**config.mk**
```make
export PLATFORM = asap7
export DESIGN_NAME = regfile_writeback_arbiter_flat
export DESIGN_NICKNAME = d
export VERILOG_FILES = /design/src/rtl/regfile_writeback_arbiter_pkg.sv /design/src/rtl/regfile_writeback_arbiter_if.sv /design/src/rtl/regfile_writeback_arbiter_wb_fifo.sv /design/src/rtl/regfile_writeback_arbiter.sv /design/src/flat_wrapper.sv
export SDC_FILE = /design/constraint.sdc
export NUM_CORES = 1
export LEC_CHECK = 0
export BUFFER_PORTS_ARGS = -buffer_cell BUFx2_ASAP7_75t_R
export CORE_MARGIN = 0.75
export CORE_UTILIZATION = 60
export CORNER = WC
export DETAILED_ROUTE_END_ITERATION = 6
export GPL_ROUTABILITY_DRIVEN = 0
export PLACE_DENSITY = 0.83
export RECOVER_POWER = 25
export SETUP_SLACK_MARGIN = 10.0
export SLEW_MARGIN = 20
export SYNTH_ARGS = -nofsm -noshare
export SYNTH_HDL_FRONTEND = slang
export SYNTH_HIERARCHICAL = 1
export SYNTH_MINIMUM_KEEP_SIZE = 0
export SYNTH_SLANG_ARGS = --single-unit
```
**constraint.sdc**
```tcl
# times in ps, capacitances in fF
create_clock -name clk -period 943 [get_ports clk]
set_input_delay 47.15 -clock clk [delete_from_list [all_inputs] [get_ports clk]]
set_output_delay 47.15 -clock clk [all_outputs]
set_load 2 [all_outputs]
```
**src/rtl/regfile_writeback_arbiter_pkg.sv**
```systemverilog
// Shared types and constants for the register-file write-back arbiter.
// Defines the queued write entry and the protected register indices.
package regfile_writeback_arbiter_pkg;

    localparam int REG_W      = 5;
    localparam int DATA_W     = 32;
    localparam int REG_ZERO   = 0;
    localparam int PC_REG_DEF = 29;

    typedef struct packed {
        logic [REG_W-1:0]  rd;
        logic [DATA_W-1:0] data;
    } wb_entry_t;

endpackage

```
**src/rtl/regfile_writeback_arbiter_if.sv**
```systemverilog
// Bundle of ALU/MDU result inputs, register-file write port and status.
// master drives results and query_reg; slave is the arbiter itself.
interface regfile_writeback_arbiter_if #(
    parameter int DEPTH = 4
);
    import regfile_writeback_arbiter_pkg::*;

    localparam int CW = $clog2(DEPTH) + 1;

    logic              alu_valid;
    logic [REG_W-1:0]  alu_reg;
    logic [DATA_W-1:0] alu_data;
    logic              mdu_valid;
    logic              mdu_ready;
    logic [REG_W-1:0]  mdu_reg;
    logic [DATA_W-1:0] mdu_data;
    logic              alu_stall;
    logic              Reg_write;
    logic [REG_W-1:0]  Write_Register;
    logic [DATA_W-1:0] Write_data;
    logic [REG_W-1:0]  query_reg;
    logic              query_pending;
    logic [CW-1:0]     fifo_count;
    logic              err_pc_write;
    logic              err_stall_ignored;

    modport master (
        output alu_valid, alu_reg, alu_data,
        output mdu_valid, mdu_reg, mdu_data,
        output query_reg,
        input  mdu_ready, alu_stall,
        input  Reg_write, Write_Register, Write_data,
        input  query_pending, fifo_count,
        input  err_pc_write, err_stall_ignored
    );

    modport slave (
        input  alu_valid, alu_reg, alu_data,
        input  mdu_valid, mdu_reg, mdu_data,
        input  query_reg,
        output mdu_ready, alu_stall,
        output Reg_write, Write_Register, Write_data,
        output query_pending, fifo_count,
        output err_pc_write, err_stall_ignored
    );

endinterface

```
**src/rtl/regfile_writeback_arbiter_wb_fifo.sv**
```systemverilog
// Circular buffer of pending MDU write-back entries.
// Ports: push/pop strobes, head entry, occupancy, per-slot valid and regs.
module wb_fifo
    import regfile_writeback_arbiter_pkg::*;
#(
    parameter int DEPTH = 4
) (
    input  logic                   clk,
    input  logic                   rst_n,
    input  logic                   push_i,
    input  wb_entry_t              push_ent_i,
    input  logic                   pop_i,
    output wb_entry_t              head_o,
    output logic [$clog2(DEPTH):0] count_o,
    output logic [DEPTH-1:0]       vld_o,
    output logic [DEPTH*REG_W-1:0] regs_o
);

    localparam int PW = $clog2(DEPTH);
    localparam int CW = PW + 1;

    wb_entry_t        mem_q [DEPTH];
    logic [PW-1:0]    wptr_q, wptr_d;
    logic [PW-1:0]    rptr_q, rptr_d;
    logic [CW-1:0]    cnt_q, cnt_d;
    logic [DEPTH-1:0] vld_q, vld_d;

    always_comb begin
        wptr_d = wptr_q;
        rptr_d = rptr_q;
        cnt_d  = cnt_q;
        vld_d  = vld_q;
        // Slots are cleared before set: push and pop never share a
        // slot because push is blocked when full and pop when empty.
        if (pop_i) begin
            rptr_d        = rptr_q + 1'b1;
            vld_d[rptr_q] = 1'b0;
        end
        if (push_i) begin
            wptr_d        = wptr_q + 1'b1;
            vld_d[wptr_q] = 1'b1;
        end
        case ({push_i, pop_i})
            2'b10:   cnt_d = cnt_q + 1'b1;
            2'b01:   cnt_d = cnt_q - 1'b1;
            default: cnt_d = cnt_q;
        endcase
    end

    always_ff @(posedge clk or negedge rst_n) begin
        if (!rst_n) begin
            wptr_q <= '0;
            rptr_q <= '0;
            cnt_q  <= '0;
            vld_q  <= '0;
        end else begin
            wptr_q <= wptr_d;
            rptr_q <= rptr_d;
            cnt_q  <= cnt_d;
            vld_q  <= vld_d;
        end
    end

    // Payload needs no reset: vld_q/cnt_q gate every use of it.
    always_ff @(posedge clk) begin
        if (push_i) begin
            mem_q[wptr_q] <= push_ent_i;
        end
    end

    always_comb begin
        regs_o = '0;
        for (int i = 0; i < DEPTH; i++) begin
            regs_o[i*REG_W +: REG_W] = mem_q[i].rd;
        end
    end

    assign head_o  = mem_q[rptr_q];
    assign count_o = cnt_q;
    assign vld_o   = vld_q;

endmodule

```
**src/rtl/regfile_writeback_arbiter.sv**
```systemverilog
// Merges ALU and queued MDU results onto the register-file write port.
// Ports: clk, Reset (async, active low), bus (slave side of the bundle).
module regfile_writeback_arbiter
    import regfile_writeback_arbiter_pkg::*;
#(
    parameter int DEPTH        = 4,
    parameter int STARVE_LIMIT = 8,
    parameter int PC_REG       = PC_REG_DEF
) (
    input  logic                         clk,
    input  logic                         Reset,
    regfile_writeback_arbiter_if.slave   bus
);

    localparam int CW = $clog2(DEPTH) + 1;
    localparam int SW = $clog2(STARVE_LIMIT + 1);

    wb_entry_t              head;
    wb_entry_t              push_ent;
    wb_entry_t              gnt_ent;
    logic [CW-1:0]          count;
    logic [DEPTH-1:0]       vld;
    logic [DEPTH*REG_W-1:0] regs;

    logic ready;
    logic empty;
    logic push;
    logic pop;
    logic grant;
    logic is_zero;
    logic is_pc;
    logic hit;

    logic              we_q, we_d;
    logic [REG_W-1:0]  wa_q, wa_d;
    logic [DATA_W-1:0] wd_q, wd_d;
    logic [SW-1:0]     starve_q, starve_d;
    logic [SW-1:0]     starve_inc;
    logic              stall_q, stall_d;
    logic              epc_q, epc_d;
    logic              est_q, est_d;

    assign empty    = (count == '0);
    assign ready    = (count != CW'(DEPTH));
    assign push     = bus.mdu_valid & ready;
    assign pop      = ~bus.alu_valid & ~empty;
    assign grant    = bus.alu_valid | pop;
    assign push_ent = '{rd: bus.mdu_reg, data: bus.mdu_data};

    assign gnt_ent = bus.alu_valid
        ? wb_entry_t'{rd: bus.alu_reg, data: bus.alu_data}
        : head;

    assign is_zero = (gnt_ent.rd == REG_W'(REG_ZERO));
    assign is_pc   = (gnt_ent.rd == REG_W'(PC_REG));

    wb_fifo #(
        .DEPTH (DEPTH)
    ) u_fifo (
        .clk        (clk),
        .rst_n      (Reset),
        .push_i     (push),
        .push_ent_i (push_ent),
        .pop_i      (pop),
        .head_o     (head),
        .count_o    (count),
        .vld_o      (vld),
        .regs_o     (regs)
    );

    assign starve_inc = starve_q + 1'b1;

    always_comb begin
        we_d     = 1'b0;
        wa_d     = wa_q;
        wd_d     = wd_q;
        starve_d = starve_q;
        stall_d  = 1'b0;
        epc_d    = epc_q;
        est_d    = est_q;

        // Protected targets still consume the slot, just without a write.
        if (grant) begin
            we_d = ~is_zero & ~is_pc;
            if (we_d) begin
                wa_d = gnt_ent.rd;
                wd_d = gnt_ent.data;
            end
            if (is_pc) begin
                epc_d = 1'b1;
            end
        end

        if (stall_q & bus.alu_valid) begin
            est_d = 1'b1;
        end

        // Counts only cycles where a queued entry lost to the ALU.
        if (pop | empty) begin
            starve_d = '0;
        end else if (bus.alu_valid) begin
            if (starve_inc == SW'(STARVE_LIMIT)) begin
                starve_d = '0;
                stall_d  = 1'b1;
            end else begin
                starve_d = starve_inc;
            end
        end
    end

    always_ff @(posedge clk or negedge Reset) begin
        if (!Reset) begin
            we_q     <= 1'b0;
            wa_q     <= '0;
            wd_q     <= '0;
            starve_q <= '0;
            stall_q  <= 1'b0;
            epc_q    <= 1'b0;
            est_q    <= 1'b0;
        end else begin
            we_q     <= we_d;
            wa_q     <= wa_d;
            wd_q     <= wd_d;
            starve_q <= starve_d;
            stall_q  <= stall_d;
            epc_q    <= epc_d;
            est_q    <= est_d;
        end
    end

    always_comb begin
        hit = 1'b0;
        for (int i = 0; i < DEPTH; i++) begin
            if (vld[i] && regs[i*REG_W +: REG_W] == bus.query_reg) begin
                hit = 1'b1;
            end
        end
    end

    assign bus.query_pending =
        hit & (bus.query_reg != REG_W'(REG_ZERO));

    assign bus.mdu_ready         = ready;
    assign bus.alu_stall         = stall_q;
    assign bus.Reg_write         = we_q;
    assign bus.Write_Register    = wa_q;
    assign bus.Write_data        = wd_q;
    assign bus.fifo_count        = count;
    assign bus.err_pc_write      = epc_q;
    assign bus.err_stall_ignored = est_q;

endmodule

```
**src/flat_wrapper.sv**
```systemverilog
// flat-port wrapper written by rule: the top's interface ports become plain ports
module regfile_writeback_arbiter_flat import regfile_writeback_arbiter_pkg::*;
#(
    parameter int DEPTH        = 4,
    parameter int STARVE_LIMIT = 8,
    parameter int PC_REG       = PC_REG_DEF
)
  (clk, Reset, bus_alu_valid, bus_alu_reg, bus_alu_data, bus_mdu_valid, bus_mdu_reg, bus_mdu_data, bus_query_reg, bus_mdu_ready, bus_alu_stall, bus_Reg_write, bus_Write_Register, bus_Write_data, bus_query_pending, bus_fifo_count, bus_err_pc_write, bus_err_stall_ignored);
  regfile_writeback_arbiter_if #(.DEPTH(DEPTH)) bus_i ();
  input  logic clk;
  input  logic Reset;
  input wire logic [$bits(bus_i.alu_valid)-1:0] bus_alu_valid;
  input wire logic [$bits(bus_i.alu_reg)-1:0] bus_alu_reg;
  input wire logic [$bits(bus_i.alu_data)-1:0] bus_alu_data;
  input wire logic [$bits(bus_i.mdu_valid)-1:0] bus_mdu_valid;
  input wire logic [$bits(bus_i.mdu_reg)-1:0] bus_mdu_reg;
  input wire logic [$bits(bus_i.mdu_data)-1:0] bus_mdu_data;
  input wire logic [$bits(bus_i.query_reg)-1:0] bus_query_reg;
  output wire logic [$bits(bus_i.mdu_ready)-1:0] bus_mdu_ready;
  output wire logic [$bits(bus_i.alu_stall)-1:0] bus_alu_stall;
  output wire logic [$bits(bus_i.Reg_write)-1:0] bus_Reg_write;
  output wire logic [$bits(bus_i.Write_Register)-1:0] bus_Write_Register;
  output wire logic [$bits(bus_i.Write_data)-1:0] bus_Write_data;
  output wire logic [$bits(bus_i.query_pending)-1:0] bus_query_pending;
  output wire logic [$bits(bus_i.fifo_count)-1:0] bus_fifo_count;
  output wire logic [$bits(bus_i.err_pc_write)-1:0] bus_err_pc_write;
  output wire logic [$bits(bus_i.err_stall_ignored)-1:0] bus_err_stall_ignored;
  assign bus_i.alu_valid = bus_alu_valid;
  assign bus_i.alu_reg = bus_alu_reg;
  assign bus_i.alu_data = bus_alu_data;
  assign bus_i.mdu_valid = bus_mdu_valid;
  assign bus_i.mdu_reg = bus_mdu_reg;
  assign bus_i.mdu_data = bus_mdu_data;
  assign bus_i.query_reg = bus_query_reg;
  assign bus_mdu_ready = bus_i.mdu_ready;
  assign bus_alu_stall = bus_i.alu_stall;
  assign bus_Reg_write = bus_i.Reg_write;
  assign bus_Write_Register = bus_i.Write_Register;
  assign bus_Write_data = bus_i.Write_data;
  assign bus_query_pending = bus_i.query_pending;
  assign bus_fifo_count = bus_i.fifo_count;
  assign bus_err_pc_write = bus_i.err_pc_write;
  assign bus_err_stall_ignored = bus_i.err_stall_ignored;
  regfile_writeback_arbiter #(.DEPTH(DEPTH), .STARVE_LIMIT(STARVE_LIMIT), .PC_REG(PC_REG)) u_core (.clk(clk), .Reset(Reset), .bus(bus_i));
endmodule
```
# Word-level counts from Yosys, hierarchy flattened
# Memories as Yosys holds them, arrays and structs flattened.
# Cells that the tools add are included.
dict set report word_totals {
  regBits 56
  ram_bits 148
  inputBits 83
  output_inout_bits 46
  elab_cells 78
  memories 1
}
dict set report classes {
  add_sub_neg 5
  n_lt_le_gt_ge 4
  eq_ne 9
  muxes 21
  bitwise_logic 14
  reduce_logical 13
}
# name words word_bits read_ports rd_ports_with_merged_regs wr line_no
set memory_table {}
lappend memory_table {u_core.u_fifo.mem_q 4 37 5 0 1 regfile_writeback_arbiter_wb_fifo.sv:22} ;# wb_entry_t mem_q [DEPTH];
# cell count
set ops {}
lappend ops {{$mux W37} 1}
lappend ops {{$eq A5 B5 Y1} 4}
lappend ops {{$mux W4} 5}
lappend ops {{$mux W1} 12}
lappend ops {{$logic_and A1 B1 Y1} 6}
lappend ops {{$lt A2 B3 Y1 const B} 2}
lappend ops {{$pmux W3 S2} 1}
lappend ops {{$and A1 B1 Y1} 5}
lappend ops {{$eq A5 B5 Y1 const B} 1}
lappend ops {{$logic_not A5 Y1} 1}
lappend ops {{$reduce_bool A5 Y1} 1}
lappend ops {{$add A2 B1 Y2 const B} 2}
lappend ops {{$add A4 B1 Y4 const B} 1}
lappend ops {{$and A4 B4 Y4} 1}
lappend ops {{$demux W1 S2} 2}
lappend ops {{$eq A4 B4 Y1 const B} 1}
lappend ops {{$ge A2 B1 Y1 const B} 2}
lappend ops {{$not A1 Y1} 4}
lappend ops {{$not A4 Y4} 1}
lappend ops {{$or A4 B4 Y4} 1}
lappend ops {{$reduce_and A2 Y1} 2}
lappend ops {{$reduce_bool A2 Y1} 2}
lappend ops {{$add A3 B1 Y3 const B} 1}
lappend ops {{$logic_not A3 Y1} 1}
lappend ops {{5 further kinds} 6}

# Longest topological paths before layout
dict set report logic_depth {
  word_depth 9
  ltp_mapped 12
  mapped_depth_nobuf 8
}

# Cells and area by module
# The synthesis kept the hierarchy.
# module instances cells_per_inst area_per_inst_um2 seq_area_each_um2
set modules_own_cells {}
lappend modules_own_cells {wb_fifo 1 844 106.376 47.327}
lappend modules_own_cells {regfile_writeback_arbiter 1 320 42.880 17.059}

# Least setup slack after synthesis
# OpenSTA, ideal clock, no wires.
dict set report synth_path {
  kind {register to register}
  start {register u_core.u_fifo.rptr_q[0]}
  end {register u_core.wa_q[4], in the netlist u_core/bus.Write_Register[4]}
  setup_ps 12.2
  t_arrival_ps 575.0
  required_ps 930.8
  slack_ps 355.8
  stages_incl_launch_ff 13
  n_path_buf 4
  period_less_slack_ps 587.2
  cell_sequence {DFFASRHQNx1 BUFx4f BUFx6f BUFx4f NOR2x1 AO21x1 AO21x1 OR5x1 OA21x2 AOI21x1 NOR2x2 BUFx6f OA22x2}
}
# item line_no
set synth_lines {}
lappend synth_lines {{start: declaration} regfile_writeback_arbiter_wb_fifo.sv:24} ;# logic [PW-1:0] rptr_q, rptr_d;
lappend synth_lines {{start signal: assignment} regfile_writeback_arbiter_wb_fifo.sv:58} ;# rptr_q <= rptr_d;
lappend synth_lines {{end signal: assignment} regfile_writeback_arbiter.sv:122} ;# wa_q <= wa_d;
lappend synth_lines {{end: declaration} regfile_writeback_arbiter.sv:35} ;# logic [REG_W-1:0] wa_q, wa_d;

==> flow_summary.toml <==
[die]
pin_count = 129
initial_core_util = 0.607
die_h_um = 17.3
rows = 58
die-area_um2 = 298
fp.dieW_um = 17.3
core-area_um2 = 246

[final_layout]
stdcell_area_um2 = 173
antenna_cells = 0
final-seq-area_um2 = 64.4
fill_cells = 1245
multiInputGateArea_um2 = 68.5
final_cells = 1569
nNetsFinal = 1518
areaGrowthSynthToFinish_pct = 16.2
drive_gt1_frac = 0.396

[clock_network]
hold_buffers = 138
clk_latency_ps = 138
post-cts-setup-buffer-count = 0
root_buffer = "BUFx4"
cts_made_buffers = 25
cts_buffer_depth = 3
cts.sinks = 204
cts_tree = "built"
htree_levels = 1
cts_resized = 0
clk_pin_slew_worst_paths_ps = 24

[synthesis]
avgSynthCellArea_um2 = 0.128
synthFlopType = "DFFHQNx1"
synth_comb_area_leader = "compound AO/OA/AOI/OAI gates"
ys_ff_latch = 204
yosys.area_share.simple = 0.201
yosysWarningCount = 34
synth_compound_area_frac = 0.233
synthXorXnorAreaFrac = 0.0247
synthAdderAreaFrac = 0
synthCells = 1164
synth.top_cell.area_share = 0.289
synthTopCellsByArea = "DFFHQNx1 (29%), AO21x1 (15%), DFFASRHQNx1 (14%), NOR2x1 (8.5%), AND2x2 (4.8%)"
async_flop_share = 0.275
mappedNetlistArea_um2 = 149
synth.distinct_cells = 35
synth_area_leader_cell = "DFFHQNx1"
ys_seq_area_frac = 0.431

[worst_setup_path]
r2r_start = "u_core/u_fifo/rptr_q[0]$_DFFE_PN0P_"
required_ps = 1048
critPathLaunchType = "flip-flop"
rrSetupSlack_ps = 253
crit_fanout = 36
crit_path_end_kind = "flip-flop"
reg2regPathDepth = 10
reg2reg_to = "u_core/bus.Write_data[15]$_DFFE_PN0P_"
cp.arrival_ps = 795
crit_type = "flip-flop to flip-flop"

[placement]
portBuffers = 128
postPlaceCellArea_um2 = 156
dp_hpwl_um = 1900
placed_cells = 1378

[flow_run]
maxCapViolCount = 0

[worst_hold_path]
holdPathEnd = "u_core/bus.alu_stall$_DFF_PN0_"
hold_class = "input port to flip-flop"
hp-start = "bus_alu_valid"
holdPathStages = 2

[drt]
vias = 10700
wl_m4_um = 342
drt-total-wl_um = 2990
drtIter0Drc = 263
first_pass_iters = 4
ant_nets = 0
drt-wirelength-per-cell_um = 1.91
m3_length_um = 1390
routed_via_density = 6.82
route.detailed.drc = 0
wl_m2_um = 1200

[sta]
slew_violations = 0
clock.fmax_mhz = 1450
relSlewSlack = 0.179
hold_viol = 0
fin_skew_ps = 9.26
rsz0062_at_grt = "false"
setup_viol = 0
finalCritPeriodShare = 0.731
finalCriticalPeriod_ps = 690
setup-tns-final_ps = 0
tightest_slew_ps = 263

[status]
status = "finished clean"

[power]
total_power_uw = 1180
netSwitchingFraction = 0.334
switching_power_uw = 394
comb_power_share = 0.485
leakagePower_uw = 1.87
seqPwrFrac = 0.376
clkPwrFrac = 0.140
p_int_uw = 784
power_density_nw_per_um2 = 6800
ir_worst_vdd_v = 0.00308

[global_route]
grt_overflow = 0
grt_max_degree = 101
grt_pass1_wl_um = 4750
grt_pass1_vias = 9866
track_usage = 0.120
cells in the final DEF, fill, tap and decap left out, types with 3 or more instances in the layout:
cell type / n
NAND2x1: 41
NOR2x1: 145
TIEHIx1: 56
DFFASRHQNx1: 56
OR3x1: 8
AND3x1: 7
OAI21x1: 3
XNOR2x2: 22
BUFx4f: 6
OA211x2: 37
INVx2: 4
DFFHQNx1: 148
AO21x1: 255
BUFx2: 290
INVx1: 142
OR2x2: 37
BUFx4: 3
AND2x2: 82
OA21x2: 7
AO21x2: 13
BUFx8: 24
OA22x2: 36
AND4x1: 8
worst max-delay path by stage:
| stage | slack, ps | cells past startpoint | startpoint | to |
|---|---|---|---|---|
| final | 253 | 10 | u_core/u_fifo/rptr_q[0]$_DFFE_PN0P_ | u_core/bus.Write_data[15]$_DFFE_PN0P_ |
| after detailed placement | 262 | 10 | u_core/u_fifo/rptr_q[0]$_DFFE_PN0P_ | u_core/bus.Write_data[13]$_DFFE_PN0P_ |
| after floorplan | 356 | 12 | u_core/u_fifo/rptr_q[0]$_DFFE_PN0P_ | u_core/bus.Write_Register[4]$_DFFE_PN0P_ |
| after global placement | 220 | 8 | u_core/u_fifo/rptr_q[0]$_DFFE_PN0P_ | u_core/bus.Write_data[11]$_DFFE_PN0P_ |
| after global routing | 231 | 10 | u_core/u_fifo/rptr_q[0]$_DFFE_PN0P_ | u_core/bus.Write_data[15]$_DFFE_PN0P_ |
| after CTS | 258 | 10 | u_core/u_fifo/rptr_q[0]$_DFFE_PN0P_ | u_core/bus.Write_data[15]$_DFFE_PN0P_ |
worst max-delay path, stage by stage, from the launching register on:
cell and delay (ps):
DFFASRHQNx1 127, BUFx4f 57, BUFx6f 36, NAND2x1 13, OA211x2 52, AO21x1 42
OR5x1 75, OA21x2 35, AOI21x1 33, BUFx2 115, OA22x2 61
Yosys cell counts, types with 2 or more instances:
cell type      n
AND5x1         2
AO21x1       255
AND2x2        82
OR5x1          2
XNOR2x2       22
TIEHIx1        2
OA211x2       37
AO21x2        13
OR3x1          8
AND4x1         8
AOI21x1        2
DFFHQNx1     148
AND3x1         7
BUFx6f        10
INVx2          3
BUFx2         55
NAND2x1       41
OA22x2        36
BUFx12f        8
OA21x2         7
OAI21x1        3
DFFASRHQNx1   56
AND3x4         2
BUFx3         20
OR2x2         37
NOR2x1       145
BUFx4f         4
INVx1        142
area by class of cell:
| type | instances | area share |
|---|---|---|
| clock buffers | 43 | 0.0355 |
| clock inverters | 2 | 0.00227 |
| inverters | 146 | 0.0373 |
| multi-input cells | 715 | 0.395 |
| flip-flops and latches | 204 | 0.371 |
| well taps | 116 | 0.0195 |
| tie cells | 56 | 0.0141 |
| repair buffers | 287 | 0.125 |
per-stage QoR:
| stage | util | setup slack [ps] | hold slack (ps) |
|---|---|---|---|
| CTS | 0.700 | 258 | 0.119 |
| finish | 0.705 | 253 | 6.43 |
| global placement | 0.632 | 220 | 70.1 |
| detailed placement | 0.633 | 262 | 71.2 |
| floorplan | - | 356 | 18.9 |
| global route | 0.705 | 231 | 0.271 |
per-layer routing:
layer	GRT usage	up-vias	part of all wire
M5	0.0203	0	0.022
M6	0	0	0
M3	0.234	753	0.46
M4	0.0214	94	0.11
M1	-	4229	-
M7	0	-	0
M2	0.310	5627	0.40
kinds of logic (layout without fill, tap and decap cells):
kind of cell	Yosys count	count (layout)
AO/OA/AOI/OAI	355	355
buffers and inverters	243	478
flip-flops	204	204
XOR/XNOR	23	23
AND/OR/NAND/NOR	337	337
other	2	56
power by group through the flow:
stage	logic [uW]	registers, uW	clock network [uW]
finish	572	443	165
global route	599	448	172
CTS	563	443	165
detailed placement	538	449	0
global placement	526	450	0
floorplan	497	441	0
sequential cells by signal, indices dropped and copies added, names as in the netlist, 2 cells and up:
signal and flops:
u_core/bus.Write_Register 5, u_core/bus.Write_data 32, u_core/starve_q 4, u_core/u_fifo/count_o 3
u_core/u_fifo/mem_q 148, u_core/u_fifo/rptr_q 2, u_core/u_fifo/vld_o 4, u_core/u_fifo/wptr_q 2
Note: power is estimated with default switching activity, not from simulation.
